The PDK used here is IHP SG13G2 with a modified .lib file: the timing, capacitance and power values were changed, while the .lef, .gds and wire RC files are unchanged. All results below are for the modified .lib, and differ from what the original PDK gives.

`config.mk`:
```
export PLATFORM = ihp-sg13g2
export DESIGN_NAME = wd_supervisor_flat
export DESIGN_NICKNAME = d
export VERILOG_FILES = /design/src/rtl/wd_supervisor_if.sv /design/src/rtl/wd_supervisor.sv /design/src/flat_wrapper.sv
export SDC_FILE = /design/constraint.sdc
export NUM_CORES = 1
export LEC_CHECK = 0
export ABC_CLOCK_PERIOD_IN_PS = 2600
export BUFFER_PORTS_ARGS = -buffer_cell sg13g2_buf_2
export CAP_MARGIN = 20
export CORE_UTILIZATION = 60
export DETAILED_ROUTE_END_ITERATION = 10
export LIB_FILES = /design/modified/sg13g2_stdcell_typ_1p20V_25C.lib
export PLACE_DENSITY = 0.84
export SYNTH_ARGS = -nofsm -noshare
export SYNTH_HDL_FRONTEND = slang
export SYNTH_SLANG_ARGS = --single-unit
```
`constraint.sdc`:
```
create_clock -name clk_1khz -period 2.6 [get_ports clk_1khz]
set_clock_uncertainty 0.2 [all_clocks]
set_input_delay 0.39 -clock clk_1khz [delete_from_list [all_inputs] [get_ports clk_1khz]]
set_output_delay 0.39 -clock clk_1khz [all_outputs]
set_load 0.02 [all_outputs]
```
`src/rtl/wd_supervisor_if.sv`:
```
// wd_supervisor_if: heartbeat, control and status bundle of the motor watchdog
interface wd_supervisor_if #(parameter int N_CH = 4);
    logic            enable;
    logic [N_CH-1:0] hb_in;
    logic [N_CH-1:0] ch_mask;
    logic            fault_clr;
    logic            motor_en;
    logic            shtdwn;
    logic [N_CH-1:0] fault_ch;
    logic [1:0]      state;
    modport master (output enable, hb_in, ch_mask, fault_clr,
                    input  motor_en, shtdwn, fault_ch, state);
    modport slave  (input  enable, hb_in, ch_mask, fault_clr,
                    output motor_en, shtdwn, fault_ch, state);
endinterface

```
`src/rtl/wd_supervisor.sv`:
```
// wd_supervisor: multi-channel heartbeat watchdog sequencing the motor IDLE -> ARM -> RUN -> FAULT
module wd_supervisor #(
    parameter int N_CH    = 4,
    parameter int TIMEOUT = 63,
    parameter int ARM_CYC = 16,
    parameter int HOLDOFF = 250
) (
    input logic             clk_1khz,
    input logic             rst,
    wd_supervisor_if.slave  bus
);
    typedef enum logic [1:0] {IDLE = 2'd0, ARM = 2'd1, RUN = 2'd2, FAULT = 2'd3} state_t;
    localparam int CW = $clog2(TIMEOUT);
    localparam int AW = $clog2(ARM_CYC);
    localparam int HW = $clog2(HOLDOFF);

    state_t          r_state;
    logic            r_motor_en, r_shtdwn;
    logic [N_CH-1:0] r_s1, r_s2, r_prev, r_seen, r_fault_ch;
    logic [AW-1:0]   r_arm_cnt;
    logic [HW-1:0]   r_hold_cnt;
    logic [N_CH-1:0] w_edge, w_to, w_miss;

    always_ff @(posedge clk_1khz) begin
        if (rst) begin
            r_s1   <= '0;
            r_s2   <= '0;
            r_prev <= '0;
        end else begin
            r_s1   <= bus.hb_in;
            r_s2   <= r_s1;
            r_prev <= r_s2;
        end
    end

    assign w_edge = r_s2 ^ r_prev;
    // an edge arriving on the final ARM cycle still counts as seen
    assign w_miss = bus.ch_mask & ~(r_seen | w_edge);

    for (genvar i = 0; i < N_CH; i++) begin : g_ch
        logic [CW-1:0] r_cnt;
        always_ff @(posedge clk_1khz) begin
            if (rst || r_state != RUN || w_edge[i]) r_cnt <= '0;
            else if (r_cnt != CW'(TIMEOUT - 1)) r_cnt <= r_cnt + 1'b1;
        end
        assign w_to[i] = bus.ch_mask[i] & ~w_edge[i] & (r_cnt == CW'(TIMEOUT - 1));
    end

    always_ff @(posedge clk_1khz) begin
        if (rst) begin
            r_state    <= IDLE;
            r_motor_en <= 1'b0;
            r_shtdwn   <= 1'b0;
            r_fault_ch <= '0;
            r_seen     <= '0;
            r_arm_cnt  <= '0;
            r_hold_cnt <= '0;
        end else begin
            case (r_state)
                IDLE: begin
                    if (bus.enable && |bus.ch_mask) begin
                        r_state   <= ARM;
                        r_seen    <= '0;
                        r_arm_cnt <= '0;
                    end
                end
                ARM: begin
                    r_seen    <= r_seen | w_edge;
                    r_arm_cnt <= r_arm_cnt + 1'b1;
                    if (!bus.enable) begin
                        r_state <= IDLE;
                    end else if (r_arm_cnt == AW'(ARM_CYC - 1)) begin
                        if (w_miss == '0) begin
                            r_state    <= RUN;
                            r_motor_en <= 1'b1;
                        end else begin
                            r_state    <= FAULT;
                            r_shtdwn   <= 1'b1;
                            r_fault_ch <= w_miss;
                            r_hold_cnt <= '0;
                        end
                    end
                end
                RUN: begin
                    if (|w_to) begin
                        r_state    <= FAULT;
                        r_motor_en <= 1'b0;
                        r_shtdwn   <= 1'b1;
                        r_fault_ch <= w_to;
                        r_hold_cnt <= '0;
                    end else if (!bus.enable) begin
                        r_state    <= IDLE;
                        r_motor_en <= 1'b0;
                    end
                end
                FAULT: begin
                    if (r_hold_cnt != HW'(HOLDOFF - 1)) begin
                        r_hold_cnt <= r_hold_cnt + 1'b1;
                    end else if (bus.fault_clr) begin
                        r_state    <= IDLE;
                        r_shtdwn   <= 1'b0;
                        r_fault_ch <= '0;
                    end
                end
                default: r_state <= IDLE;
            endcase
        end
    end

    assign bus.state    = r_state;
    assign bus.motor_en = r_motor_en;
    assign bus.shtdwn   = r_shtdwn;
    assign bus.fault_ch = r_fault_ch;
endmodule

```
`src/flat_wrapper.sv`:
```
// flat-port wrapper written by rule: the top's interface ports become plain ports
module wd_supervisor_flat 
#(
    parameter int N_CH    = 4,
    parameter int TIMEOUT = 63,
    parameter int ARM_CYC = 16,
    parameter int HOLDOFF = 250
)
  (clk_1khz, rst, bus_enable, bus_hb_in, bus_ch_mask, bus_fault_clr, bus_motor_en, bus_shtdwn, bus_fault_ch, bus_state);
  wd_supervisor_if #(.N_CH(N_CH)) bus_i ();
  input logic clk_1khz;
  input logic rst;
  input wire logic [$bits(bus_i.enable)-1:0] bus_enable;
  input wire logic [$bits(bus_i.hb_in)-1:0] bus_hb_in;
  input wire logic [$bits(bus_i.ch_mask)-1:0] bus_ch_mask;
  input wire logic [$bits(bus_i.fault_clr)-1:0] bus_fault_clr;
  output wire logic [$bits(bus_i.motor_en)-1:0] bus_motor_en;
  output wire logic [$bits(bus_i.shtdwn)-1:0] bus_shtdwn;
  output wire logic [$bits(bus_i.fault_ch)-1:0] bus_fault_ch;
  output wire logic [$bits(bus_i.state)-1:0] bus_state;
  assign bus_i.enable = bus_enable;
  assign bus_i.hb_in = bus_hb_in;
  assign bus_i.ch_mask = bus_ch_mask;
  assign bus_i.fault_clr = bus_fault_clr;
  assign bus_motor_en = bus_i.motor_en;
  assign bus_shtdwn = bus_i.shtdwn;
  assign bus_fault_ch = bus_i.fault_ch;
  assign bus_state = bus_i.state;
  wd_supervisor #(.N_CH(N_CH), .TIMEOUT(TIMEOUT), .ARM_CYC(ARM_CYC), .HOLDOFF(HOLDOFF)) u_core (.clk_1khz(clk_1khz), .rst(rst), .bus(bus_i));
endmodule
```
`ihp-sg13g2_excerpts/config.mk`:
```
# Some lines of ihp-sg13g2/config.mk
# The design's config.mk overrides what is set with ?=.
export DONT_USE_CELLS += \
sg13g2_lgcp_1 \
sg13g2_sighold \
sg13g2_slgcp_1 \
sg13g2_dfrbp_2
export IO_PLACER_V ?= Metal2
export IO_PLACER_H ?= Metal3
export MIN_ROUTING_LAYER    ?= Metal2
export MAX_ROUTING_LAYER    ?= Metal5
```
`ihp-sg13g2_excerpts/tech.lef`:
```
# Some lines of ihp-sg13g2/lef/sg13g2_tech.lef
LAYER Metal2
  TYPE ROUTING ;
  DIRECTION VERTICAL ;
  PITCH 0.48 ;
  WIDTH 0.20 ;
END Metal2
LAYER Metal3
  TYPE ROUTING ;
  DIRECTION HORIZONTAL ;
  PITCH 0.42 ;
  WIDTH 0.20 ;
END Metal3
LAYER Metal4
  TYPE ROUTING ;
  DIRECTION VERTICAL ;
  PITCH 0.48 ;
  WIDTH 0.20 ;
END Metal4
LAYER Metal5
  TYPE ROUTING ;
  DIRECTION HORIZONTAL ;
  PITCH 0.42 ;
  WIDTH 0.20 ;
END Metal5
# Some lines of ihp-sg13g2/lef/sg13g2_stdcell.lef
SITE CoreSite
  CLASS CORE ;
  SIZE 0.48 BY 3.78 ;
END CoreSite
```
`ihp-sg13g2_excerpts/setRC.tcl`:
```
# Some lines of ihp-sg13g2/setRC.tcl
# Resistance in kohm and capacitance in pF, per um of wire. Final timing uses extracted values instead.
set_layer_rc -layer Metal2 -resistance 2.53519E-03 -capacitance 1.69121E-04
set_layer_rc -layer Metal3 -resistance 1.54329E-03 -capacitance 1.82832E-04
set_layer_rc -layer Metal4 -resistance 6.31424E-04 -capacitance 1.66454E-04
set_layer_rc -layer Metal5 -resistance 6.84051E-04 -capacitance 8.57431E-05
set_wire_rc -signal -resistance 2.07259E-03 -capacitance 1.73072E-04
set_wire_rc -clock -resistance 2.48603E-03 -capacitance 1.44812E-04
```
`ihp-sg13g2_excerpts/modified/cells.lib`:
```
/* modified .lib: these are not the original PDK's values */
/* An excerpt, not the whole library; the values are the modified ones that the flow read. It holds,
   for a selection of cell families, the type with the most total area after synthesis (run 1). Some
   cells of the worst setup path after layout (run 1) are included. Delay tables are given for some
   arcs of that path, cut to the rows and columns near its slews and loads. Of an arc's conditions,
   only those that set its delay on the path are kept. Further tables are examples, with their first
   few index points only. Everything else is left out. */
/* /design/modified/sg13g2_stdcell_typ_1p20V_25C.lib (modified) */
library (sg13g2_stdcell_typ_1p20V_25C) {
  delay_model : table_lookup;
  capacitive_load_unit (1,pf);
  leakage_power_unit : "1pW";
  time_unit : "1ns";
  voltage_unit : "1V";
  input_threshold_pct_fall : 50;
  input_threshold_pct_rise : 50;
  nom_voltage : 1.2;
  output_threshold_pct_fall : 50;
  output_threshold_pct_rise : 50;
  slew_lower_threshold_pct_fall : 20;
  slew_lower_threshold_pct_rise : 20;
  slew_upper_threshold_pct_fall : 80;
  slew_upper_threshold_pct_rise : 80;
  power_lut_template (POWER_7x7ds1) {
    variable_1 : input_transition_time;
    variable_2 : total_output_net_capacitance;
  }
  lu_table_template (TIMING_DELAY_7x7ds1) {
    variable_1 : input_net_transition;
    variable_2 : total_output_net_capacitance;
  }
  power_lut_template (passive_POWER_7x1ds1) {
    variable_1 : input_transition_time;
  }
  cell (sg13g2_a21oi_1) {
    area : 9.072;
    cell_leakage_power : 84.713;
    pin (Y) {
      direction : "output";
      function : "!((A1*A2)+B1)";
    }
    pin (A1) {
      direction : "input";
      capacitance : 0.00301392;
      rise_capacitance : 0.00298592;
      fall_capacitance : 0.00304192;
    }
    pin (A2) {
      direction : "input";
      capacitance : 0.00304949;
      rise_capacitance : 0.00309582;
      fall_capacitance : 0.00300316;
    }
    pin (B1) {
      direction : "input";
      capacitance : 0.00287829;
      rise_capacitance : 0.0029488;
      fall_capacitance : 0.00280779;
    }
  }
  cell (sg13g2_a22oi_1) {
    area : 10.8486;
    pin (Y) {
      direction : "output";
      function : "!((A1*A2)+(B1*B2))";
      timing () {
        related_pin : "A2";
        timing_sense : negative_unate;
        timing_type : combinational;
        when : "(A1 * B1)";
        cell_rise (TIMING_DELAY_7x7ds1) {
          index_1 ("0.0186, 0.0966, 0.174");
          index_2 ("0.0234, 0.039, 0.0648");
          values ( \
            "0.18064, 0.264743, 0.404525", \
            "0.212394, 0.297017, 0.436611", \
            "0.23905, 0.324301, 0.464108" \
          );
        }
      }
    }
    pin (A1) {
      direction : "input";
      capacitance : 0.00310361;
      rise_capacitance : 0.00308057;
      fall_capacitance : 0.00312665;
    }
    pin (A2) {
      direction : "input";
      capacitance : 0.00309569;
      rise_capacitance : 0.00314706;
      fall_capacitance : 0.00304433;
    }
    pin (B1) {
      direction : "input";
      capacitance : 0.00303787;
      rise_capacitance : 0.00317505;
      fall_capacitance : 0.0029007;
    }
    pin (B2) {
      direction : "input";
      capacitance : 0.00301539;
      rise_capacitance : 0.00307879;
      fall_capacitance : 0.002952;
    }
  }
  cell (sg13g2_and4_1) {
    area : 14.5152;
    cell_leakage_power : 110.894;
    pin (X) {
      direction : "output";
      function : "(A*B*C*D)";
    }
    pin (A) {
      direction : "input";
      capacitance : 0.00244086;
      rise_capacitance : 0.00242709;
      fall_capacitance : 0.00245463;
    }
    pin (B) {
      direction : "input";
      capacitance : 0.00257066;
      rise_capacitance : 0.00260617;
      fall_capacitance : 0.00253515;
    }
    pin (C) {
      direction : "input";
      capacitance : 0.00256593;
      rise_capacitance : 0.00261102;
      fall_capacitance : 0.00252083;
    }
    pin (D) {
      direction : "input";
      capacitance : 0.00257412;
      rise_capacitance : 0.00262894;
      fall_capacitance : 0.0025193;
    }
  }
  cell (sg13g2_and4_2) {
    area : 16.3296;
    pin (X) {
      direction : "output";
      function : "(A*B*C*D)";
      timing () {
        related_pin : "C";
        timing_sense : positive_unate;
        timing_type : combinational;
        cell_fall (TIMING_DELAY_7x7ds1) {
          index_1 ("0.0966, 0.174");
          index_2 ("0.001, 0.0468, 0.078");
          values ( \
            "0.133923, 0.206015, 0.244126", \
            "0.166321, 0.240344, 0.278468" \
          );
        }
      }
    }
    pin (A) {
      direction : "input";
      capacitance : 0.00244488;
      rise_capacitance : 0.0024359;
      fall_capacitance : 0.00245387;
    }
    pin (B) {
      direction : "input";
      capacitance : 0.00256736;
      rise_capacitance : 0.00260767;
      fall_capacitance : 0.00252705;
    }
    pin (C) {
      direction : "input";
      capacitance : 0.0025651;
      rise_capacitance : 0.00261495;
      fall_capacitance : 0.00251525;
    }
    pin (D) {
      direction : "input";
      capacitance : 0.00257201;
      rise_capacitance : 0.00263156;
      fall_capacitance : 0.00251247;
    }
  }
  cell (sg13g2_buf_1) {
    area : 7.2576;
    cell_leakage_power : 115.833;
    pin (X) {
      direction : "output";
      function : "A";
      timing () {
        related_pin : "A";
        timing_sense : positive_unate;
        timing_type : combinational;
        cell_rise (TIMING_DELAY_7x7ds1) {
          index_1 ("0.0186, 0.0966");
          index_2 ("0.001, 0.0234, 0.039");
          values ( \
            "0.0382697, 0.0887925, 0.122346", \
            "0.0638902, 0.114906, 0.148514" \
          );
        }
      }
    }
    pin (A) {
      direction : "input";
      capacitance : 0.00224076;
      rise_capacitance : 0.0022698;
      fall_capacitance : 0.00221171;
    }
  }
  cell (sg13g2_dfrbpq_1) {
    area : 48.9888;
    cell_leakage_power : 398.202;
    pin (Q) {
      direction : "output";
      function : "IQ";
      timing () {
        related_pin : "CLK";
        timing_sense : non_unate;
        timing_type : rising_edge;
        cell_rise (TIMING_DELAY_7x7ds1) {
          index_1 ("0.0186, 0.0966");
          index_2 ("0.001, 0.0234");
          values ( \
            "0.161001, 0.228203", \
            "0.199699, 0.267493" \
          );
        }
      }
    }
    pin (CLK) {
      direction : "input";
      capacitance : 0.00243732;
      rise_capacitance : 0.00261303;
      fall_capacitance : 0.00223232;
      internal_power () {
        rise_power (passive_POWER_7x1ds1) {
          index_1 ("0.0186, 0.0966, 0.174");
          values ( \
            "0.0184482, 0.017803, 0.0178471" \
          );
        }
      }
    }
    pin (D) {
      direction : "input";
      capacitance : 0.00124927;
      rise_capacitance : 0.00124039;
      fall_capacitance : 0.00125815;
    }
    pin (RESET_B) {
      direction : "input";
      capacitance : 0.00447626;
      rise_capacitance : 0.004485;
      fall_capacitance : 0.00446897;
    }
    ff (IQ,IQN) {
      clear : "RESET_B'";
      clocked_on : "CLK";
      next_state : "D";
    }
  }
  cell (sg13g2_inv_1) {
    area : 5.4432;
    cell_leakage_power : 36.5419;
    pin (Y) {
      direction : "output";
      function : "!(A)";
      timing () {
        related_pin : "A";
        timing_sense : negative_unate;
        timing_type : combinational;
        cell_rise (TIMING_DELAY_7x7ds1) {
          index_1 ("0.0186, 0.0966");
          index_2 ("0.001, 0.0234, 0.039");
          values ( \
            "0.0150122, 0.0619747, 0.09354", \
            "0.0290784, 0.0929867, 0.12581" \
          );
        }
      }
    }
    pin (A) {
      direction : "input";
      capacitance : 0.00255203;
      rise_capacitance : 0.00259809;
      fall_capacitance : 0.00250598;
    }
  }
  cell (sg13g2_mux2_1) {
    area : 18.144;
    cell_leakage_power : 206.925;
    pin (X) {
      direction : "output";
      function : "(!S*A0)+(S*A1)";
      timing () {
        related_pin : "S";
        timing_sense : negative_unate;
        timing_type : combinational;
        when : "(A0 * !A1)";
        cell_rise (TIMING_DELAY_7x7ds1) {
          index_1 ("0.0186, 0.0966");
          index_2 ("0.001, 0.0234");
          values ( \
            "0.13983, 0.223613", \
            "0.180124, 0.264033" \
          );
        }
      }
    }
    pin (A0) {
      direction : "input";
      capacitance : 0.00211322;
      rise_capacitance : 0.00214549;
      fall_capacitance : 0.00208094;
    }
    pin (A1) {
      direction : "input";
      capacitance : 0.0021923;
      rise_capacitance : 0.00222444;
      fall_capacitance : 0.00216016;
    }
    pin (S) {
      direction : "input";
      capacitance : 0.00383824;
      rise_capacitance : 0.00387341;
      fall_capacitance : 0.00380306;
    }
  }
  cell (sg13g2_nand2_1) {
    area : 7.2576;
    cell_leakage_power : 69.0588;
    pin (Y) {
      direction : "output";
      function : "!(A*B)";
    }
    pin (A) {
      direction : "input";
      capacitance : 0.00303023;
      rise_capacitance : 0.00307402;
      fall_capacitance : 0.00298643;
    }
    pin (B) {
      direction : "input";
      capacitance : 0.00312703;
      rise_capacitance : 0.00325083;
      fall_capacitance : 0.00300321;
    }
  }
  cell (sg13g2_nand2_2) {
    area : 10.8864;
    pin (Y) {
      direction : "output";
      function : "!(A*B)";
      timing () {
        related_pin : "B";
        timing_sense : negative_unate;
        timing_type : combinational;
        cell_fall (TIMING_DELAY_7x7ds1) {
          index_1 ("0.174, 0.3294, 0.6408");
          index_2 ("0.001, 0.0468");
          values ( \
            "0.0686045, 0.195652", \
            "0.0848146, 0.245896", \
            "0.105875, 0.324446" \
          );
        }
      }
    }
    pin (A) {
      direction : "input";
      capacitance : 0.0058712;
      rise_capacitance : 0.00596843;
      fall_capacitance : 0.00577398;
    }
    pin (B) {
      direction : "input";
      capacitance : 0.00599879;
      rise_capacitance : 0.00624993;
      fall_capacitance : 0.00574765;
    }
  }
  cell (sg13g2_nand4_1) {
    area : 10.8864;
    pin (Y) {
      direction : "output";
      function : "!(A*B*C*D)";
      timing () {
        related_pin : "B";
        timing_sense : negative_unate;
        timing_type : combinational;
        cell_fall (TIMING_DELAY_7x7ds1) {
          index_1 ("0.174, 0.3294");
          index_2 ("0.001, 0.0234, 0.039");
          values ( \
            "0.11207, 0.302247, 0.42237", \
            "0.137903, 0.355823, 0.48096" \
          );
        }
      }
    }
    pin (A) {
      direction : "input";
      capacitance : 0.00301458;
      rise_capacitance : 0.00304759;
      fall_capacitance : 0.00298156;
    }
    pin (B) {
      direction : "input";
      capacitance : 0.00316086;
      rise_capacitance : 0.00326233;
      fall_capacitance : 0.00305937;
    }
    pin (C) {
      direction : "input";
      capacitance : 0.00318052;
      rise_capacitance : 0.00329534;
      fall_capacitance : 0.00306571;
    }
    pin (D) {
      direction : "input";
      capacitance : 0.00314931;
      rise_capacitance : 0.00327733;
      fall_capacitance : 0.00302129;
    }
  }
  cell (sg13g2_nor2_1) {
    area : 7.2576;
    cell_leakage_power : 48.0956;
    pin (Y) {
      direction : "output";
      function : "!(A+B)";
      timing () {
        related_pin : "A";
        timing_sense : negative_unate;
        timing_type : combinational;
        cell_rise (TIMING_DELAY_7x7ds1) {
          index_1 ("0.0186, 0.0966");
          index_2 ("0.001, 0.0234");
          values ( \
            "0.0469816, 0.193667", \
            "0.0734839, 0.228525" \
          );
        }
      }
      internal_power () {
        related_pin : "B";
        rise_power (POWER_7x7ds1) {
          index_1 ("0.0186, 0.0966");
          index_2 ("0.001, 0.0234, 0.039");
          values ( \
            "0.00319907, 0.00379743, 0.00380102", \
            "0.00307961, 0.00343467, 0.00348554" \
          );
        }
      }
    }
    pin (A) {
      direction : "input";
      capacitance : 0.00301027;
      rise_capacitance : 0.00298206;
      fall_capacitance : 0.00303849;
    }
    pin (B) {
      direction : "input";
      capacitance : 0.00288987;
      rise_capacitance : 0.00296284;
      fall_capacitance : 0.00281689;
    }
  }
  cell (sg13g2_o21ai_1) {
    area : 9.072;
    cell_leakage_power : 102.578;
    pin (Y) {
      direction : "output";
      function : "!((A1+A2)*B1)";
      timing () {
        related_pin : "A1";
        timing_sense : negative_unate;
        timing_type : combinational;
        cell_rise (TIMING_DELAY_7x7ds1) {
          index_1 ("0.0186, 0.0966, 0.174");
          index_2 ("0.001, 0.0234, 0.039");
          values ( \
            "0.0461206, 0.154303, 0.228379", \
            "0.0657903, 0.176662, 0.250934", \
            "0.07858, 0.195798, 0.270341" \
          );
        }
      }
    }
    pin (A1) {
      direction : "input";
      capacitance : 0.00252866;
      rise_capacitance : 0.00259813;
      fall_capacitance : 0.00245919;
    }
    pin (A2) {
      direction : "input";
      capacitance : 0.00250545;
      rise_capacitance : 0.00264566;
      fall_capacitance : 0.00236525;
    }
    pin (B1) {
      direction : "input";
      capacitance : 0.00240722;
      rise_capacitance : 0.00247472;
      fall_capacitance : 0.00233973;
    }
  }
  cell (sg13g2_or2_1) {
    area : 9.072;
    cell_leakage_power : 133.278;
    pin (X) {
      direction : "output";
      function : "(A+B)";
      timing () {
        related_pin : "A";
        timing_sense : positive_unate;
        timing_type : combinational;
        cell_rise (TIMING_DELAY_7x7ds1) {
          index_1 ("0.0186, 0.0966");
          index_2 ("0.001, 0.0234, 0.039");
          values ( \
            "0.060876, 0.132128, 0.179036", \
            "0.101013, 0.17283, 0.219795" \
          );
        }
      }
    }
    pin (A) {
      direction : "input";
      capacitance : 0.001975;
      rise_capacitance : 0.00196744;
      fall_capacitance : 0.00198255;
    }
    pin (B) {
      direction : "input";
      capacitance : 0.0018377;
      rise_capacitance : 0.00187917;
      fall_capacitance : 0.00179622;
    }
  }
  cell (sg13g2_tiehi) {
    area : 7.2576;
    cell_leakage_power : 39.4849;
    pin (L_HI) {
      direction : "output";
      function : "1";
    }
  }
  cell (sg13g2_xnor2_1) {
    area : 14.5152;
    cell_leakage_power : 177.238;
    pin (Y) {
      direction : "output";
      function : "!(A^B)";
      timing () {
        related_pin : "A";
        timing_sense : non_unate;
        timing_type : combinational;
        cell_rise (TIMING_DELAY_7x7ds1) {
          index_1 ("0.0186, 0.0966, 0.174");
          index_2 ("0.001, 0.0234, 0.039");
          values ( \
            "0.0614676, 0.210649, 0.312272", \
            "0.0925897, 0.246999, 0.349033", \
            "0.111923, 0.278395, 0.381311" \
          );
        }
      }
      internal_power () {
        related_pin : "B";
        rise_power (POWER_7x7ds1) {
          index_1 ("0.0186, 0.0966, 0.174");
          index_2 ("0.001, 0.0234, 0.039");
          values ( \
            "0.00851149, 0.00847611, 0.00828301", \
            "0.00815069, 0.00831938, 0.00827839", \
            "0.00815666, 0.00833429, 0.00827545" \
          );
        }
      }
    }
    pin (A) {
      direction : "input";
      capacitance : 0.00427256;
      rise_capacitance : 0.00429778;
      fall_capacitance : 0.00424734;
    }
    pin (B) {
      direction : "input";
      capacitance : 0.00386712;
      rise_capacitance : 0.0038833;
      fall_capacitance : 0.00385093;
    }
  }
}
```
(results with the modified .lib)
# Use of the excerpt's cells after synthesis (run 1)
# lib_cell count total_area_um2
set synth_cell_usage {}
lappend synth_cell_usage {dfrbpq_1 60 2939.3}
lappend synth_cell_usage {nor2_1 37 268.5}
lappend synth_cell_usage {xnor2_1 17 246.8}
lappend synth_cell_usage {nand2_1 24 174.2}
lappend synth_cell_usage {and4_1 9 130.6}
lappend synth_cell_usage {a21oi_1 14 127.0}
lappend synth_cell_usage {a22oi_1 11 119.3}
lappend synth_cell_usage {nand4_1 10 108.9}
lappend synth_cell_usage {inv_1 18 98.0}
lappend synth_cell_usage {mux2_1 4 72.6}
lappend synth_cell_usage {o21ai_1 8 72.6}
lappend synth_cell_usage {buf_1 6 43.5}
lappend synth_cell_usage {or2_1 2 18.1}
lappend synth_cell_usage {and4_2 1 16.3}
lappend synth_cell_usage {nand2_2 1 10.9}
lappend synth_cell_usage {tiehi 1 7.3}
lappend synth_cell_usage {{types not in the excerpt (12)} 85 870.9}
lappend synth_cell_usage {{all cells} 308 5324.8}

# Slew, load and delay along the final worst setup path (run 1)
# Loads are pin plus wire capacitance. Wire resistance can move a delay away from a plain table lookup.
dict set report layout_path_start {
  kind {reg2reg}
  launch_clk_at_ns 0.2445
}
# lib_cell arc edges input_wire_delay_ns input_transition_ns fanout load_pF cell_delay_ns
set layout_path_arcs {}
lappend layout_path_arcs {dfrbpq_1 {CLK to Q} {rise to rise} 0.0000 0.0208 2 0.0093 0.1869}
lappend layout_path_arcs {xnor2_1 {A to Y} {rise to rise} 0.0001 0.0487 5 0.0254 0.2372}
lappend layout_path_arcs {nand4_1 {B to Y} {rise to fall} 0.0003 0.2603 1 0.0072 0.1828}
lappend layout_path_arcs {and4_2 {C to X} {fall to fall} 0.0001 0.1334 5 0.0238 0.1854}
lappend layout_path_arcs {a22oi_1 {A2 to Y} {fall to rise} 0.0006 0.0576 7 0.0341 0.2540}
lappend layout_path_arcs {nand2_2 {B to Y} {rise to fall} 0.0003 0.2920 4 0.0191 0.1413}
lappend layout_path_arcs {mux2_1 {S to X} {fall to rise} 0.0002 0.0953 1 0.0031 0.1873}
dict set report layout_capture {
  arrival_ns 1.6210
  t_required_ns 2.5196
  setup_slack_ns 0.8986
}

(results with the modified .lib)
==> results of run 1 <==
[cells in the mapped netlist (6+ instances only)]
master    instances  area, µm²
and2_1            6      54.43
and4_1            9      130.6
nor2b_1          24      217.7
a22oi_1          11      119.3
nand2_1          24      174.2
a21oi_1          14      127.0
buf_1             6      43.55
nand2b_1          6      54.43
nor2_1           37      268.5
dfrbpq_1         60       2939
a21o_1            6      76.20
xor2_1            8      116.1
nor3_1           15      136.1
inv_1            18      97.98
o21ai_1           8      72.58
nand4_1          10      108.9
nand3_1          10      90.72
xnor2_1          17      246.8
[routing by layer]
metal	vias to the layer above	global-route usage [%]	wire length, µm
Metal1	1248	-	-
Metal2	995	20.65	4693
Metal3	59	10.11	3163
Metal4	0	0.02873	245
Metal5	-	0	0
[through the flow]
stage | std cells | setup slack, ns | hold WS (ns) | util (%) | power, mW
3_3_place_gp | 390 | 0.9349 | 0.06102 | 70.13 | 2.261
2_1_floorplan | 367 | 1.088 | 0.05940 | - | 2.228
6_report | 411 | 0.8986 | 0.06750 | 75.00 | 3.404
4_1_cts | 411 | 0.9113 | 0.06875 | 75.00 | 3.413
5_1_grt | 411 | 0.7791 | 0.06080 | 75.00 | 3.468
3_5_place_dp | 390 | 0.8775 | 0.06279 | 70.13 | 2.263
[placed cells by master, fill, tap and decap left out, types with 11 or more instances in the layout]
master	count
a21oi_1	14
buf_8	16
xnor2_1	17
tiehi	60
buf_2	19
a22oi_1	11
dfrbpq_1	60
nand2_1	24
inv_1	22
nor2_1	37
nor3_1	15
nor2b_1	24
[state kept, by name (all words and copies together) (netlist names)]
signal,count
u_core.r_hold_cnt,8
u_core.r_seen,4
u_core.bus.motor_en,1
u_core.r_s2,4
u_core.bus.state,2
u_core.bus.shtdwn,1
u_core.r_s1,4
u_core.r_prev,4
u_core.r_arm_cnt,4
u_core.g_ch.r_cnt,24
u_core.bus.fault_ch,4
[power groups by stage]
| stage | Clock (mW) | Sequential (mW) | Combinational, mW |
|---|---|---|---|
| 2_1_floorplan | 0 | 2.15 | 0.0751 |
| 3_3_place_gp | 0 | 2.15 | 0.109 |
| 3_5_place_dp | 0 | 2.15 | 0.111 |
| 4_1_cts | 1.16 | 2.14 | 0.111 |
| 5_1_grt | 1.20 | 2.14 | 0.125 |
| 6_report | 1.15 | 2.14 | 0.114 |
[final timing paths]
check	endpoint	slack (ns)	cells after the start
worst max-delay path	u_core.bus.fault_ch[3]	0.90	6
worst min-delay path	u_core.r_s2[0]	0.07	1
worst max register to register	u_core.bus.fault_ch[3]	0.90	6
worst min register to register	u_core.r_s2[0]	0.07	1
[cell type report]
cell class              count  area share (%)
inverters                  18           1.538
flip-flops and latches     60           46.15
clock inverters             4          0.3419
multi-input cells         223           35.13
repair buffers             29           3.846
tie cells                  60           6.838
clock buffers              17           6.154
[logic make-up after synthesis]
family	count (synthesis)	share of synthesized area [%]
buf+inv	24	2.658
mux	4	1.363
simple gates	153	25.86
compound gates	41	7.966
xor+xnor	25	6.815
flops	60	55.20
other cells	1	0.1363
==> flow_metrics.py, run 1 <==
metrics = {
    "worst_hold_path": {
        "min_from": "u_core.r_s1[0]",
        "holdCritPathClass": "reg -> reg",
    },
    "finish": {
        "fillers": 368,
        "seqCellArea_um2": 2939,
        "finalNetCount": 421,
        "drive_gt1_share_pct": 9.246,
        "antenna_cells": 0,
        "area.growth.synth_to_final_pct": 19.59,
        "final_cell_area_um2": 6369,
        "multiInputGateArea_um2": 2237,
    },
    "yosys": {
        "ys_types": 28,
        "yosysSeqAreaShare_pct": 55.20,
        "yosys_warnings": 1,
        "syn_area_per_cell_um2": 17.29,
        "synth_ff_type": "dfrbpq_1",
        "synth_seq_cells": 60,
        "synth_cells": 308,
        "syn_area_um2": 5325,
    },
    "critical_path": {
        "critPathLaunchType": "flip-flop",
        "crit_fanout": 7,
        "critPathTopFamily": "simple AND/OR/NAND/NOR gates",
        "cp_slowest_stage_delay_ns": 0.25,
        "slowest_stage": "a22oi_1",
        "path_buf_inv": 0,
        "path_class": "reg -> reg",
        "crit_start": "u_core.r_s2[0]",
        "crit_chain": "xnor2_1, nand4_1, and4_2, a22oi_1, nand2_2, mux2_1",
        "cp.required_ns": 2.52,
        "r2r-start": "u_core.r_s2[0]",
        "worst_ep_arrival_time_ns": 1.62,
        "endpoint_kind": "flip-flop",
    },
    "timing": {
        "layout_min_cycle_time_ns": 1.701,
        "rsz0062_at_grt": "no",
        "fanout_violations": 1,
        "slew_headroom_pct": 84.06,
        "fin_setup_tns_ns": 0,
        "worst_slew_pin_slew_ns": 0.3997,
        "setup_viol": 0,
        "fmax_ghz": 0.5877,
        "post-route-period-util_pct": 65.44,
        "maxSlewViolCount": 0,
        "hold_viol": 0,
    },
    "power": {
        "vdd_drop_max_mv": 5.019,
        "power_frac_seq_pct": 62.8,
        "combinationalPowerShare_pct": 3.3,
        "power_leakage_nw": 123.1,
        "swShare_pct": 9.202,
        "p_int_mw": 3.091,
        "power.net_switching_uw": 313.3,
        "p_clk_share_pct": 33.8,
        "power_density_nw_per_um2": 534.5,
    },
    "floorplan": {
        "taps": 0,
        "die_w_um": 129.2,
        "design.core.area_um2": 8491,
        "boundaryPins": 20,
        "start_util_pct": 62.71,
        "die_h_um": 129.2,
        "die-area_um2": 16700,
        "num_rows": 24,
    },
    "clock_tree": {
        "clockBufferDepth": 2,
        "cts_setup_buffers": 0,
        "numCtsBuffers": 17,
        "cts-root-buf": "buf_4",
        "clk_latency_ns": 0.25,
        "cts_sinks": 60,
        "cts_tree": "built",
        "cts_resized": 0,
        "clk_pin_slew_ns": 0.02,
        "htreeDepth": 4,
        "cts_hold_buf": 0,
    },
    "job": {
        "drv_cap": 0,
    },
    "place": {
        "placed_area_um2": 5955,
        "dp_hpwl_um": 6128,
        "numPortBuffers": 19,
        "gp_congestion": 0.4897,
    },
    "global_route": {
        "antenna_found_initial": 0,
        "grt_overflow": 0,
        "globalRouteTotalUtil_pct": 7.373,
        "grt_max_degree": 17,
        "grt_pass1_vias": 2265,
        "grt_pass1_wl_um": 13240,
    },
    "drt": {
        "vias": 2302,
        "viasPerCell": 5.601,
        "dr.pass1.iters": 4,
        "postRouteAntennaNets": 0,
        "drt-total-wl_um": 8102,
        "drcViolationCount": 0,
        "drt_iter0_drc": 160,
        "wl_per_cell_um": 19.71,
    },
    "outcome": {
        "failed_checks": "fanout limit",
        "status": "finished, violations left",
    },
}
Power figures use the tool's default switching activity.
==> run 2, diff against run 1 <==
- ABC_CLOCK_PERIOD_IN_PS: 2600 -> 1470
- CORE_UTILIZATION: 60 -> 54
- PLACE_DENSITY: 0.84 -> 0.8
- clock period: 2.6 -> 1.47 ns (I/O delays scaled with it)
(results with the modified .lib)
==> run 2 against run 1 <==
  * The run ends with fanout limit, setup timing unresolved
  * Combinational power grew 130%
  * Non-clock buffer count grew 42
  * Clock power grew 77%
  * Utilization shrank 2.1 points
  * Total power grew 78%
  * Worst setup slack lost 0.92 ns
  * Cell area grew 7.0%
  * Hold slack lost 0.018 ns
  * Largest cell class unchanged
  * Largest power group unchanged
  * Highest routed layer unchanged
==> flow_metrics.py, run 2 (synthesis gave the netlist of run 1 again) <==
metrics = {
    "timing": {
        "fin_setup_tns_ns": -0.04308,
        "rsz0062_at_grt": "yes",
        "maxSlewViolCount": 0,
        "fin_ws_ns": -0.02252,
        "worst_slew_pin_slew_ns": 0.2803,
        "setup_viol": 3,
        "fanout_violations": 1,
        "post-route-period-util_pct": 101.5,
        "hold_viol": 0,
        "slew_headroom_pct": 88.82,
        "fmax_ghz": 0.6700,
        "layout_min_cycle_time_ns": 1.493,
    },
    "clock_tree": {
        "clockBufferDepth": 2,
        "cts_sinks": 60,
        "clk_latency_ns": 0.24,
        "numCtsBuffers": 17,
        "cts_tree": "built",
        "cts-root-buf": "buf_4",
        "htreeDepth": 4,
        "clk_pin_slew_ns": 0.02,
    },
    "floorplan": {
        "design.core.area_um2": 9344,
        "die_h_um": 134.3,
        "num_rows": 25,
        "taps": 0,
        "die_w_um": 134.3,
        "die-area_um2": 18040,
        "start_util_pct": 56.99,
        "boundaryPins": 20,
    },
    "power": {
        "vdd_drop_max_mv": 10.50,
        "power_leakage_nw": 146.9,
        "power_density_nw_per_um2": 890.8,
    },
    "outcome": {
        "failed_checks": "fanout limit, setup timing",
        "status": "finished, violations left",
    },
    "global_route": {
        "antenna_found_initial": 0,
        "grt_max_degree": 17,
        "globalRouteTotalUtil_pct": 6.999,
        "grt_pass1_vias": 2447,
        "grt_pass1_wl_um": 13980,
        "grt_overflow": 0,
    },
    "critical_path": {
        "crit_fanout": 4,
        "r2r-end": "u_core.r_hold_cnt[0]",
        "cp.required_ns": 1.38,
        "r2r_setup_slack_ns": -0.02,
        "r2r-start": "u_core.r_hold_cnt[6]",
        "reg2reg_depth": 9,
        "worst_ep_arrival_time_ns": 1.40,
        "path_class": "reg -> reg",
        "critPathLaunchType": "flip-flop",
        "endpoint_kind": "flip-flop",
    },
    "worst_hold_path": {
        "holdCritPathClass": "in -> reg",
        "worst_hold_path.endpoint": "u_core.bus.motor_en",
        "holdPathStages": 4,
        "min_from": "rst",
    },
    "place": {
        "dp_hpwl_um": 6425,
        "numPortBuffers": 19,
        "gp_congestion": 0.4559,
    },
    "finish": {
        "top_regs": "u_core.g_ch.r_cnt x24, u_core.r_hold_cnt x8",
        "drive_gt1_share_pct": 12.36,
        "largest_register": "u_core.g_ch.r_cnt",
        "antenna_cells": 0,
        "fillers": 421,
        "multiInputGateArea_um2": 2302,
        "largest_reg_flops": 24,
        "finalNetCount": 463,
        "fin_util_pct": 72.91,
        "seqCellArea_um2": 2945,
        "final_common_cell": "tiehi",
        "final_cell_mix": "60 x tiehi, 57 x dfrbpq_1, 42 x buf_1",
        "area.growth.synth_to_final_pct": 27.94,
    },
    "drt": {
        "viasPerCell": 5.442,
        "wl_per_cell_um": 19.26,
        "dr.pass1.iters": 4,
        "drt-total-wl_um": 8724,
        "postRouteAntennaNets": 0,
        "vias": 2465,
        "drcViolationCount": 0,
        "drt_iter0_drc": 175,
    },
    "job": {
        "drv_cap": 0,
    },
}
run 2: changes by cell type in the layout (fill, tap and decap cells not counted), moves of 3 or more:
cell | previous run | this run
buf_1 | 10 | 42
nor3_2 | 0 | 4
buf_2 | 19 | 23
a21oi_1 | 14 | 10
a21oi_2 | 0 | 4
nor3_1 | 15 | 11
dlygate4sd3_1 | 0 | 5
dfrbpq_2 | 0 | 3
dfrbpq_1 | 60 | 57
run 2: worst max-delay path, cell delays in order, from the launching register on:
cell      delay, ns
dfrbpq_1       0.22
nand4_1        0.18
nor4_1         0.22
buf_1          0.12
a21o_1         0.10
a22oi_1        0.07
buf_1          0.07
buf_1          0.05
nand2b_1       0.07
a21oi_1        0.07
run 2: report_power, final:
| part | internal, mW | switching (mW) |
|---|---|---|
| sequential | 3.77 | 0.0106 |
| clock | 1.60 | 0.428 |
| combinational | 0.135 | 0.124 |
| total | 5.51 | 0.563 |
run 2: layer usage:
layer	up-vias	wire, µm	track usage [%]
Metal1	1338	-	-
Metal2	1067	4855	17.76
Metal3	60	3576	10.81
Metal4	0	291	0.2608
Metal5	-	0	0
run 2: worst max path at each step:
stage | from | end | slack, ns | cells past startpoint
2_1_floorplan | u_core.bus.state[0] | u_core.bus.fault_ch[0] | 0.009 | 6
6_report | u_core.r_hold_cnt[6] | u_core.r_hold_cnt[0] | -0.02 | 9
4_1_cts | u_core.g_ch[2].r_cnt[3] | u_core.r_hold_cnt[0] | 0.02 | 9
5_1_grt | u_core.r_hold_cnt[4] | u_core.r_hold_cnt[7] | -0.11 | 8
3_3_place_gp | u_core.g_ch[2].r_cnt[3] | u_core.r_hold_cnt[7] | -0.005 | 7
3_5_place_dp | u_core.r_s2[3] | u_core.r_hold_cnt[7] | -0.02 | 7
run 2: final cells by class:
cell class	instances	share of cell area (%)
flip-flops and latches	60	43.22
multi-input cells	223	33.79
tie cells	60	6.391
clock inverters	4	0.3196
clock buffers	17	5.752
inverters	18	1.438
repair buffers	71	9.081
run 2: repair_timing:
item	CTS	global route
setup buffers	5	6
gates resized for setup	0	16
endpoints found under the hold margin	5	0
gates cloned	0	0
hold buffers	5	0
endpoints found under the setup margin	2	13
pin swaps	3	21
run 2: stage by stage:
| stage | power, mW | area, µm² | setup WS [ns] | std cells | hold WS (ns) |
|---|---|---|---|---|---|
| 2_1_floorplan | 3.940 | 5753 | 0.009303 | 367 | 0.05940 |
| 3_3_place_gp | 4.018 | 6147 | -0.005129 | 416 | 0.06094 |
| 3_5_place_dp | 4.023 | 6147 | -0.02488 | 416 | 0.06441 |
| 4_1_cts | 6.078 | 6681 | 0.01743 | 447 | 0.03055 |
| 5_1_grt | 6.200 | 6813 | -0.1127 | 453 | 0.03938 |
| 6_report | 6.069 | 6813 | -0.02252 | 453 | 0.04973 |
